===== src/rtl/apb_timer_evt_gen_pkg.sv =====
// Shared types and defaults for the timer event generator.
package apb_timer_evt_gen_pkg;

  localparam int unsigned CNT_W_DEF     = 16;
  localparam int unsigned IRQ_CNT_W_DEF = 8;

  typedef enum logic [1:0] {
    ST_IDLE     = 2'd0,
    ST_RUN      = 2'd1,
    ST_STOPPING = 2'd2,
    ST_STOPPED  = 2'd3
  } state_e;

endpackage


===== src/rtl/apb_timer_evt_gen_chan.sv =====
// One channel: period counter with event pulse, plus IRQ edge capture.
module apb_timer_evt_gen_chan
  import apb_timer_evt_gen_pkg::*;
#(
  parameter int unsigned CNT_W     = CNT_W_DEF,
  parameter int unsigned IRQ_CNT_W = IRQ_CNT_W_DEF
) (
  input  logic                 clk_i,
  input  logic                 rst_i,
  input  logic                 count_i,
  input  logic                 en_i,
  input  logic [CNT_W-1:0]     period_i,
  input  logic                 irq_i,
  input  logic                 ack_i,
  output logic                 event_o,
  output logic                 pend_o,
  output logic                 ovr_o,
  output logic [IRQ_CNT_W-1:0] irq_cnt_o
);

  logic [CNT_W-1:0]     cnt_q, cnt_d;
  logic [CNT_W-1:0]     per_q, per_d;
  logic [CNT_W-1:0]     per_eff;
  logic                 evt_q, evt_d;
  logic                 prev_q, prev_d;
  logic                 pend_q, pend_d;
  logic                 ovr_q, ovr_d;
  logic [IRQ_CNT_W-1:0] icnt_q, icnt_d;
  logic                 edge_w;

  // A fresh period is taken whenever the counter sits at zero.
  assign per_eff = (cnt_q == '0) ? period_i : per_q;
  assign edge_w  = irq_i & ~prev_q;

  always_comb begin
    cnt_d = cnt_q;
    per_d = per_q;
    evt_d = 1'b0;
    if (!en_i) begin
      cnt_d = '0;
    end else if (count_i) begin
      if (per_eff == '0) begin
        cnt_d = '0;
      end else if (cnt_q == per_eff - CNT_W'(1)) begin
        evt_d = 1'b1;
        cnt_d = '0;
      end else begin
        cnt_d = cnt_q + CNT_W'(1);
        per_d = per_eff;
      end
    end
  end

  always_comb begin
    prev_d = irq_i;
    pend_d = pend_q;
    ovr_d  = ovr_q;
    icnt_d = icnt_q;
    if (ack_i) begin
      pend_d = 1'b0;
      ovr_d  = 1'b0;
    end
    // An edge wins over a same-cycle ack for pending, not overrun.
    if (edge_w) begin
      pend_d = 1'b1;
      if (pend_q && !ack_i) ovr_d = 1'b1;
      if (icnt_q != '1) icnt_d = icnt_q + IRQ_CNT_W'(1);
    end
  end

  always_ff @(posedge clk_i) begin
    if (rst_i) begin
      cnt_q  <= '0;
      per_q  <= '0;
      evt_q  <= 1'b0;
      prev_q <= 1'b0;
      pend_q <= 1'b0;
      ovr_q  <= 1'b0;
      icnt_q <= '0;
    end else begin
      cnt_q  <= cnt_d;
      per_q  <= per_d;
      evt_q  <= evt_d;
      prev_q <= prev_d;
      pend_q <= pend_d;
      ovr_q  <= ovr_d;
      icnt_q <= icnt_d;
    end
  end

  assign event_o   = evt_q;
  assign pend_o    = pend_q;
  assign ovr_o     = ovr_q;
  assign irq_cnt_o = icnt_q;

endmodule


===== src/rtl/apb_timer_evt_gen.sv =====
// Event generator and IRQ monitor for a timer under test.
module apb_timer_evt_gen
  import apb_timer_evt_gen_pkg::*;
#(
  parameter int unsigned CNT_W     = CNT_W_DEF,
  parameter int unsigned IRQ_CNT_W = IRQ_CNT_W_DEF
) (
  input  logic                 clk_i,
  input  logic                 rst_i,
  input  logic                 en_lo_i,
  input  logic                 en_hi_i,
  input  logic [CNT_W-1:0]     period_lo_i,
  input  logic [CNT_W-1:0]     period_hi_i,
  input  logic                 stop_req_i,
  input  logic                 busy_i,
  input  logic                 irq_lo_i,
  input  logic                 irq_hi_i,
  input  logic [1:0]           irq_ack_i,
  output logic                 event_lo_o,
  output logic                 event_hi_o,
  output logic                 stoptimer_o,
  output logic [1:0]           irq_pending_o,
  output logic [1:0]           overrun_o,
  output logic [IRQ_CNT_W-1:0] irq_cnt_lo_o,
  output logic [IRQ_CNT_W-1:0] irq_cnt_hi_o,
  output logic [1:0]           state_o
);

  state_e state_q, state_d;
  logic   stop_q, stop_d;
  logic   any_en;
  logic   count_w;

  assign any_en = en_lo_i | en_hi_i;
  // Counting is withheld on the cycle a stop is requested so no
  // event can surface while stoptimer_o is high.
  assign count_w = (state_q == ST_RUN) && !stop_req_i;

  always_comb begin
    state_d = state_q;
    unique case (state_q)
      ST_IDLE: begin
        if (stop_req_i)  state_d = ST_STOPPING;
        else if (any_en) state_d = ST_RUN;
      end
      ST_RUN: begin
        if (stop_req_i)   state_d = ST_STOPPING;
        else if (!any_en) state_d = ST_IDLE;
      end
      ST_STOPPING: begin
        if (!busy_i) state_d = ST_STOPPED;
      end
      ST_STOPPED: begin
        if (!stop_req_i) state_d = any_en ? ST_RUN : ST_IDLE;
      end
      default: state_d = ST_IDLE;
    endcase
    stop_d = (state_d == ST_STOPPING) || (state_d == ST_STOPPED);
  end

  always_ff @(posedge clk_i) begin
    if (rst_i) begin
      state_q <= ST_IDLE;
      stop_q  <= 1'b0;
    end else begin
      state_q <= state_d;
      stop_q  <= stop_d;
    end
  end

  assign state_o     = state_q;
  assign stoptimer_o = stop_q;

  apb_timer_evt_gen_chan #(
    .CNT_W     (CNT_W),
    .IRQ_CNT_W (IRQ_CNT_W)
  ) u_lo (
    .clk_i     (clk_i),
    .rst_i     (rst_i),
    .count_i   (count_w),
    .en_i      (en_lo_i),
    .period_i  (period_lo_i),
    .irq_i     (irq_lo_i),
    .ack_i     (irq_ack_i[0]),
    .event_o   (event_lo_o),
    .pend_o    (irq_pending_o[0]),
    .ovr_o     (overrun_o[0]),
    .irq_cnt_o (irq_cnt_lo_o)
  );

  apb_timer_evt_gen_chan #(
    .CNT_W     (CNT_W),
    .IRQ_CNT_W (IRQ_CNT_W)
  ) u_hi (
    .clk_i     (clk_i),
    .rst_i     (rst_i),
    .count_i   (count_w),
    .en_i      (en_hi_i),
    .period_i  (period_hi_i),
    .irq_i     (irq_hi_i),
    .ack_i     (irq_ack_i[1]),
    .event_o   (event_hi_o),
    .pend_o    (irq_pending_o[1]),
    .ovr_o     (overrun_o[1]),
    .irq_cnt_o (irq_cnt_hi_o)
  );

endmodule


===== config.mk =====
export PLATFORM = ihp-sg13g2
export DESIGN_NAME = apb_timer_evt_gen
export DESIGN_NICKNAME = d
export VERILOG_FILES = /design/src/rtl/apb_timer_evt_gen_pkg.sv /design/src/rtl/apb_timer_evt_gen_chan.sv /design/src/rtl/apb_timer_evt_gen.sv
export SDC_FILE = /design/constraint.sdc
export NUM_CORES = 1
export LEC_CHECK = 0
export BUFFER_PORTS_ARGS = -buffer_cell sg13g2_buf_2
export CORE_MARGIN = 22
export CORE_UTILIZATION = 40
export CTS_CLUSTER_SIZE = 4
export DETAILED_ROUTE_END_ITERATION = 8
export PLACE_DENSITY = 0.58
export SYNTH_ARGS = -nofsm -noshare
export SYNTH_HDL_FRONTEND = slang
export SYNTH_HIERARCHICAL = 1
export SYNTH_SLANG_ARGS = --single-unit

===== constraint.sdc =====
create_clock -name clk_i -period 3.25 [get_ports clk_i]
set_input_delay 0.325 -clock clk_i [delete_from_list [all_inputs] [get_ports clk_i]]
set_output_delay 0.325 -clock clk_i [all_outputs]
set_load 0.1 [all_outputs]

==> reports/qor.yml, run 1 <==
yosys:
  synth_seq_area_share_pct: 38.3
  synth_ff_type: "dfrbpq_1"
  synth.distinct_cells: 38
  synthCells: 711
  yosysWarnings: 5
  avgSynthCellArea_um2: 16.2
  synth-seq-cells: 90
  syn_area_um2: 11500
run:
  drv_cap: 0
grt:
  track_usage_pct: 6.98
  grt_max_degree: 17
  grt_pass1_vias: 5767
  grt_antenna_before_repair: 0
  gr-total-overflow: 0
  grt_pass1_wl_um: 37200
clock_tree:
  cts.sinks: 90
  cts-htree-levels: 4
  insertion_delay_ns: 0.30
  cts_buffers: 17
  cts_buffer_depth: 2
  cts_tree: "done"
  cts_setup_buffers: 0
  ctsHoldBuffers: 0
  cts.clk_slew.worst_paths_ns: 0.03
  post_cts_resize_count: 0
  clockRootBuffer: "buf_8"
die:
  core_um2: 28200
  ios: 67
  rows: 44
  start_util_pct: 40.9
  die-width_um: 214
  tap_cells: 0
  die_h_um: 214
  die_area_um2: 45700
layout:
  nNetsFinal: 923
  insertedDiodeCount: 0
  layout-drive-gt1-share_pct: 16.4
  multi_input_area_um2: 6270
  seq_area_um2: 4410
  area_delta_synth_final_pct: 14.4
  fillers: 1729
timing:
  max_freq_mhz: 378
  slew_headroom_pct: 79.8
  min_period_ns: 2.65
  timing.final.max_slew_violations: 0
  period_share_pct: 81.4
  hold_violations: 0
  fin_setup_tns_ns: 0
  setup-violations-final: 0
  fanout_violations: 1
  worst_pin_slew_ns: 0.508
  rsz0062_at_grt: "false"
  worst_clock_skew_ns: 0.00456
detailed_routing:
  post-route-drc-count: 0
  dr.pass1.iters: 6
  num_vias: 5491
  wl_um: 22900
  viasPerCell: 6.20
  drtAntennaViolNets: 0
  drt-initial-drc-count: 304
  detail_route.wl_per_cell_um: 25.9
setup_path:
  startpoint_type: "flip-flop"
  cp_num_buf_inv: 3
  r2r_start: "u_hi/cnt_q[14]"
  critPathMostFrequentCell: "buf_1"
  crit_path_top_delay_cell: "and4_2"
  criticalPathCategory: "reg -> reg"
  crit_family: "simple AND/OR/NAND/NOR gates"
  cp_cell_sequence: "nor4_2, and4_2, buf_1, buf_2, mux2_2, a21o_1, mux2_1, or3_2, or4_1, a21oi_2, buf_1, nor3_1"
  ff2ff_setup_slack_ns: 0.60
  crit_path_end_kind: "flip-flop"
  cp-startpoint: "u_hi/cnt_q[14]"
  crit_path_max_fanout: 8
  required_ns: 3.42
  slowest_delay_ns: 0.30
  arrival_ns: 2.82
placement:
  routabilityCongestion: 0.538
  io_buffers: 66
  dp_hpwl_um: 18200
run_status:
  violations: "fanout limit"
  outcome: "finished with violations"
power:
  power_w: 0.00286
  ir_worst_vdd_v: 0.00387
  powerDensity_nw_per_um2: 217
  leakage_nw: 994
worst_hold_path:
  min_from: "irq_ack_i[0]"
  hp-class: "in -> reg"
power breakdown:
group / switching, W / internal (W) / total [W]
registers: 0.0000128 / 0.00152 / 0.00153
clock network: 0.000352 / 0.000742 / 0.00109
logic: 0.000140 / 0.0000860 / 0.000226
total: 0.000505 / 0.00235 / 0.00286
flip-flops by register name, indices dropped and copies added, names as in the netlist:
register and flops:
u_lo/event_o 1, u_hi/pend_o 1, u_hi/ovr_o 1, stoptimer_o 1, u_lo/irq_cnt_o 8, u_hi/irq_cnt_o 8
u_hi/per_q 16, u_lo/per_q 16, u_lo/cnt_q 16, u_hi/event_o 1, u_hi/cnt_q 16, state_o 1
u_lo/ovr_o 1, u_lo/prev_q 1, u_hi/prev_q 1, u_lo/pend_o 1
layout make-up:
cell class / instances / share of cell area [%]
multi-input combinational: 549 / 47.6
sequential: 90 / 33.5
timing repair buffer: 113 / 7.15
clock buffer: 17 / 5.69
tie: 90 / 4.96
inverter: 20 / 0.868
clock inverter: 6 / 0.248
per-layer routing:
metal | up-vias | track usage (%) | wire [um]
Metal4 | 0 | 0.0295 | 542
Metal3 | 109 | 11.4 | 10500
Metal5 | - | 0 | 0
Metal1 | 2885 | - | -
Metal2 | 2497 | 17.0 | 11800
per-stage QoR:
step	cell area [um2]	setup slack (ns)	util (%)	hold WS, ns	std cells
after CTS	13200	0.606	46.7	0.129	885
after global routing	13200	0.406	46.7	0.122	885
after global placement	12400	0.682	44.0	0.277	862
final	13200	0.604	46.7	0.156	885
after floorplan	12100	1.04	-	0.287	798
after detailed placement	12400	0.626	44.0	0.288	862
worst paths after layout:
| path | cells after the start | to |
|---|---|---|
| worst max-delay path | 12 | u_hi/cnt_q[15] |
| worst min-delay path | 2 | u_lo/ovr_o |
| worst max register to register | 12 | u_hi/cnt_q[15] |
| worst min register to register | 2 | u_lo/ovr_o |
Yosys cell counts, drive strengths merged, types with 20 or more instances:
| cell type | n | area (um2) |
|---|---|---|
| nor2 | 40 | 290 |
| nand4 | 46 | 501 |
| nor3 | 49 | 459 |
| buf | 47 | 668 |
| nor4 | 22 | 348 |
| xnor2 | 38 | 552 |
| dfrbpq | 90 | 4410 |
| inv | 20 | 114 |
| xor2 | 34 | 494 |
| mux2 | 40 | 758 |
| nand3 | 34 | 308 |
| o21ai | 58 | 526 |
| nand2 | 36 | 261 |
| a21oi | 54 | 621 |
placed cells by master (no fill, tap or decap), types with 13 or more instances in the layout:
master     n
dfrbpq_1  90
tiehi     90
buf_2     67
o21ai_1   58
nor3_1    47
buf_1     46
nand4_1   46
nor2_1    40
xnor2_1   38
nand2_1   36
xor2_1    34
nand3_1   34
a21oi_1   30
inv_1     25
a21oi_2   24
mux2_1    22
mux2_2    18
buf_16    16
nor2b_1   13
logic make-up (layout without fill, tap and decap cells):
family                 after synthesis  in the layout  synth area share (%)
XOR/XNOR                            72             72                  9.08
other                                3             90                 0.189
buffers and inverters               69            156                  7.04
flip-flops                          90             90                  38.3
AO/OA/AOI/OAI                      123            123                  11.2
AND/OR/NAND/NOR                    314            314                  27.6
multiplexers                        40             40                  6.59
(Power assumes the default switching activity.)
==> inputs of run 2 (changes only) <==
--- a/config.mk
+++ b/config.mk
@@ -10,7 +10,7 @@
 export CORE_UTILIZATION = 40
 export CTS_CLUSTER_SIZE = 4
 export DETAILED_ROUTE_END_ITERATION = 8
-export PLACE_DENSITY = 0.58
+export PLACE_DENSITY = 0.6
 export SYNTH_ARGS = -nofsm -noshare
 export SYNTH_HDL_FRONTEND = slang
 export SYNTH_HIERARCHICAL = 1
==> constraint.sdc (replaced) <==
create_clock -name clk_i -period 2.3 [get_ports clk_i]
set_input_delay 0.23 -clock clk_i [delete_from_list [all_inputs] [get_ports clk_i]]
set_output_delay 0.23 -clock clk_i [all_outputs]
set_load 0.1 [all_outputs]
==> reports/qor.yml, run 2 (synthesized netlist as in run 1, its figures left out) <==
run_status:
  outcome: "finished with violations"
  violations: "fanout limit"
timing:
  worst_pin_slew_ns: 0.275
  slew_headroom_pct: 89.0
  rsz0062_at_grt: "false"
  min_period_ns: 2.18
  hold_violations: 0
  timing.final.max_slew_violations: 0
  timing.hold.ws_ns: 0.0595
  worst_clock_skew_ns: 0.00598
  fanout_violations: 1
  fin_setup_tns_ns: 0
  setup-violations-final: 0
  period_share_pct: 94.9
  max_freq_mhz: 458
detailed_routing:
  drtAntennaViolNets: 0
  dr.pass1.iters: 4
  num_vias: 5566
  drt-metal2-wl_um: 12000
  wl_um: 22900
  viasPerCell: 5.94
  routed-wl-metal3_um: 10700
  detail_route.wl_per_cell_um: 24.5
  post-route-drc-count: 0
  wl_metal4_um: 302
  drt-initial-drc-count: 256
setup_path:
  critPathMostFrequentCell: "buf_1"
  crit_path_max_fanout: 7
  cp_cell_sequence: "nor4_2, and4_2, buf_1, buf_1, nor2_1, or4_1, mux2_2, or3_2, or4_1, buf_2, buf_1, nand4_1, a21oi_2"
  crit_path_top_delay_cell: "and4_2"
  ff2ff_setup_slack_ns: 0.12
  required_ns: 2.47
  crit_path_end_kind: "flip-flop"
  arrival_ns: 2.35
  crit_family: "simple AND/OR/NAND/NOR gates"
  slowest_delay_ns: 0.30
  criticalPathCategory: "reg -> reg"
  startpoint_type: "flip-flop"
  cp_num_buf_inv: 4
placement:
  io_buffers: 66
  routabilityCongestion: 0.530
  dp_hpwl_um: 18300
grt:
  gr-total-overflow: 0
  grt_antenna_before_repair: 0
  grt_pass1_wl_um: 36800
  track_usage_pct: 6.90
  grt_pass1_vias: 5935
  grt_max_degree: 17
power:
  ir_worst_vdd_v: 0.00878
  leakage_nw: 965
  powerDensity_nw_per_um2: 295
  power_w: 0.00404
layout:
  nNetsFinal: 975
  finish.utilization_pct: 48.6
  layout-drive-gt1-share_pct: 18.0
  insertedDiodeCount: 0
  fillers: 1716
  mostFrequentLayoutCells: "dfrbpq_1, tiehi, buf_2"
  area_delta_synth_final_pct: 18.8
worst_hold_path:
  hp-class: "in -> reg"
die:
  die_area_um2: 45700
  die-width_um: 214
  rows: 44
  tap_cells: 0
  die_h_um: 214
  start_util_pct: 40.9
  ios: 67
  core_um2: 28200
clock_tree:
  insertion_delay_ns: 0.30
  cts-htree-levels: 4
  cts_buffers: 17
  cts.sinks: 90
  cts_tree: "done"
  clockRootBuffer: "buf_8"
  cts_buffer_depth: 2
  cts.clk_slew.worst_paths_ns: 0.03
run:
  drv_cap: 0
[run 2: area by class of cell]
type	instances	area, um2	share of cell area (%)
clock buffer	17	749	5.48
clock inverter	6	32.7	0.239
inverter	20	114	0.835
multi-input combinational	549	6270	45.8
sequential	90	4410	32.2
tie	90	653	4.77
timing repair buffer	165	1450	10.6
[run 2: through the flow]
stage / instance area (um2) / setup WS [ns] / cells
after global routing: 13700 / 0.0114 / 937
after floorplan: 12100 / 0.0893 / 798
after CTS: 13600 / 0.0103 / 930
final: 13700 / 0.118 / 937
after detailed placement: 12800 / 0.00625 / 907
after global placement: 12800 / 0.101 / 907
[run 2: timing repair]
item	in CTS	in global routing
hold buffers	0	0
endpoints found under the setup margin	1	42
pin swaps	2	5
setup buffers	0	7
resized for setup	0	5
[run 2: worst register-to-register path, stage by stage, from the launching register on]
cell      delay (ns)
dfrbpq_1        0.18
nor4_2          0.17
and4_2          0.30
buf_1           0.12
buf_1           0.11
nor2_1          0.05
or4_1           0.18
mux2_2          0.14
or3_2           0.19
or4_1           0.23
buf_2           0.13
buf_1           0.11
nand4_1         0.08
a21oi_2         0.06
[run 2: path summary, 6_finish.rpt]
path	start	endpoint	depth (start not counted)
max	u_hi/cnt_q[7]	u_hi/per_q[11]	13
min	irq_ack_i[0]	u_lo/ovr_o	2
max reg2reg	u_hi/cnt_q[7]	u_hi/per_q[11]	13
min reg2reg	u_hi/ovr_o	u_hi/ovr_o	2
[run 2: layer usage]
layer | GRT usage, % | vias to the layer above | part of all wire, %
Metal5 | 0 | - | 0
Metal2 | 16.6 | 2516 | 52
Metal1 | - | 2991 | -
Metal4 | 0.0197 | 0 | 1.3
Metal3 | 11.6 | 59 | 47
[run 2: power by group]
part / internal, W / switching (W) / total, W
logic: 0.000128 / 0.000200 / 0.000328
clock network: 0.00105 / 0.000500 / 0.00155
registers: 0.00215 / 0.0000171 / 0.00217
==> inputs of run 3 (changes only) <==
--- a/config.mk
+++ b/config.mk
@@ -6,6 +6,7 @@
 export NUM_CORES = 1
 export LEC_CHECK = 0
 export BUFFER_PORTS_ARGS = -buffer_cell sg13g2_buf_2
+export CORE_ASPECT_RATIO = 1.1
 export CORE_MARGIN = 22
 export CORE_UTILIZATION = 40
 export CTS_CLUSTER_SIZE = 4
==> reports/qor.yml, run 3 (synthesized netlist as in run 1, its figures left out) <==
run:
  drv_cap: 0
timing:
  max_freq_mhz: 453
  hold_violations: 0
  worst_pin_slew_ns: 0.422
  timing.final.max_slew_violations: 0
  fin_setup_tns_ns: 0
  fanout_violations: 1
  slew_headroom_pct: 83.2
  setup-violations-final: 0
  worst_clock_skew_ns: 0.00882
  min_period_ns: 2.21
  period_share_pct: 96.0
detailed_routing:
  drt-initial-drc-count: 219
  detail_route.wl_per_cell_um: 24.8
  wl_um: 23200
  drtAntennaViolNets: 0
  post-route-drc-count: 0
  num_vias: 5630
  viasPerCell: 6.01
  dr.pass1.iters: 4
layout:
  insertedDiodeCount: 0
  layout-drive-gt1-share_pct: 17.9
  final_common_cell: "tiehi"
  nNetsFinal: 974
  finish.utilization_pct: 48.8
  mostFrequentLayoutCells: "tiehi, dfrbpq_1, buf_2"
  final_area_um2: 13700
  area_delta_synth_final_pct: 18.8
power:
  clockPowerShare_pct: 38.2
  switchingPower_w: 0.000712
  ir_worst_vdd_v: 0.00733
  powerDensity_nw_per_um2: 295
  power_frac_seq_pct: 53.7
  leakage_nw: 960
  p_sw_share_pct: 17.6
  cellInternalPower_w: 0.00333
  combPwrFrac_pct: 8.1
setup_path:
  crit_path_top_delay_cell: "and4_2"
  slowest_delay_ns: 0.27
  crit_path_end_kind: "flip-flop"
  cp-startpoint: "u_lo/cnt_q[14]"
  arrival_ns: 2.38
  r2r_start: "u_lo/cnt_q[14]"
  reg2regPathDepth: 12
  crit_path_max_fanout: 7
  cp_num_cells: 12
  required_ns: 2.47
  r2r_end: "u_lo/per_q[9]"
  startpoint_type: "flip-flop"
  crit_family: "simple AND/OR/NAND/NOR gates"
  cp_num_buf_inv: 3
  ff2ff_setup_slack_ns: 0.09
  cp-endpoint: "u_lo/per_q[9]"
  cp_cell_sequence: "nor4_2, and4_2, buf_1, mux2_2, or4_1, mux2_2, or3_2, or4_1, buf_8, buf_1, nand4_1, a21oi_1"
  criticalPathCategory: "reg -> reg"
grt:
  gr-total-overflow: 0
  track_usage_pct: 6.91
  grt_max_degree: 17
  grt_pass1_vias: 5793
  grt_pass1_wl_um: 36600
  grt_antenna_before_repair: 0
die:
  ios: 67
  core_um2: 28000
  start_util_pct: 41.1
  tap_cells: 0
  rows: 46
  die-width_um: 206
  die_h_um: 222
  die_area_um2: 45700
placement:
  placed_cell_area_um2: 12800
  dp_hpwl_um: 18500
  routabilityCongestion: 0.523
  io_buffers: 66
clock_tree:
  insertion_delay_ns: 0.30
  cts.sinks: 90
  ctsHoldBuffers: 0
  cts_buffer_depth: 2
  cts-htree-levels: 4
  clockRootBuffer: "buf_8"
  cts_buffers: 17
  cts_tree: "done"
  cts.clk_slew.worst_paths_ns: 0.03
run_status:
  outcome: "finished with violations"
  violations: "fanout limit"
worst_hold_path:
  hp-class: "in -> reg"
-- run 3: how the worst min path moves through the flow --
stage	end	slack (ns)	startpoint	cells after the start
3_3_place_gp	u_lo/ovr_o	0.27	u_lo/ovr_o	2
3_5_place_dp	u_lo/ovr_o	0.28	u_lo/ovr_o	2
5_1_grt	u_hi/ovr_o	0.03	irq_ack_i[1]	2
4_1_cts	u_hi/ovr_o	0.03	irq_ack_i[1]	2
2_1_floorplan	state_o[0]	0.29	rst_i	1
6_report	u_lo/ovr_o	0.06	irq_ack_i[0]	2
-- run 3: timing repair --
| action | CTS | global route |
|---|---|---|
| setup buffers | 0 | 6 |
| resized for setup | 0 | 16 |
| endpoints found under the setup margin | 0 | 64 |
-- run 3: power by group through the flow --
stage | clock [W] | combinational (W) | sequential, W
global placement | 0 | 0.000321 | 0.00219
finish | 0.00154 | 0.000327 | 0.00217
floorplan | 0 | 0.000194 | 0.00222
detailed placement | 0 | 0.000321 | 0.00219
CTS | 0.00158 | 0.000321 | 0.00217
global route | 0.00165 | 0.000358 | 0.00217
-- run 3: metrics by stage --
step | cells | power (W) | hold WS (ns) | setup WS, ns
floorplan | 798 | 0.00242 | 0.286 | 0.0893
global route | 936 | 0.00417 | 0.0313 | -0.0104
finish | 936 | 0.00404 | 0.0570 | 0.0914
CTS | 930 | 0.00407 | 0.0298 | 0.0246
detailed placement | 907 | 0.00251 | 0.279 | 0.0444
global placement | 907 | 0.00251 | 0.274 | 0.0716
-- run 3: layout make-up --
type,instances,area (um2)
flip-flops and latches,90,4410
multi-input cells,549,6290
repair buffers,164,1430
tie cells,90,653
fillers,1678,14400
inverters,20,114
clock inverters,6,32.7
clock buffers,17,749
-- run 3: metal layers --
metal	track usage, %	part of all wire [%]	wire length, um	vias to the layer above
Metal1	-	-	-	3000
Metal2	17.5	53	12300	2507
Metal3	10.8	44	10100	121
Metal4	0.0490	3.2	733	2
Metal5	0	0.069	16	-
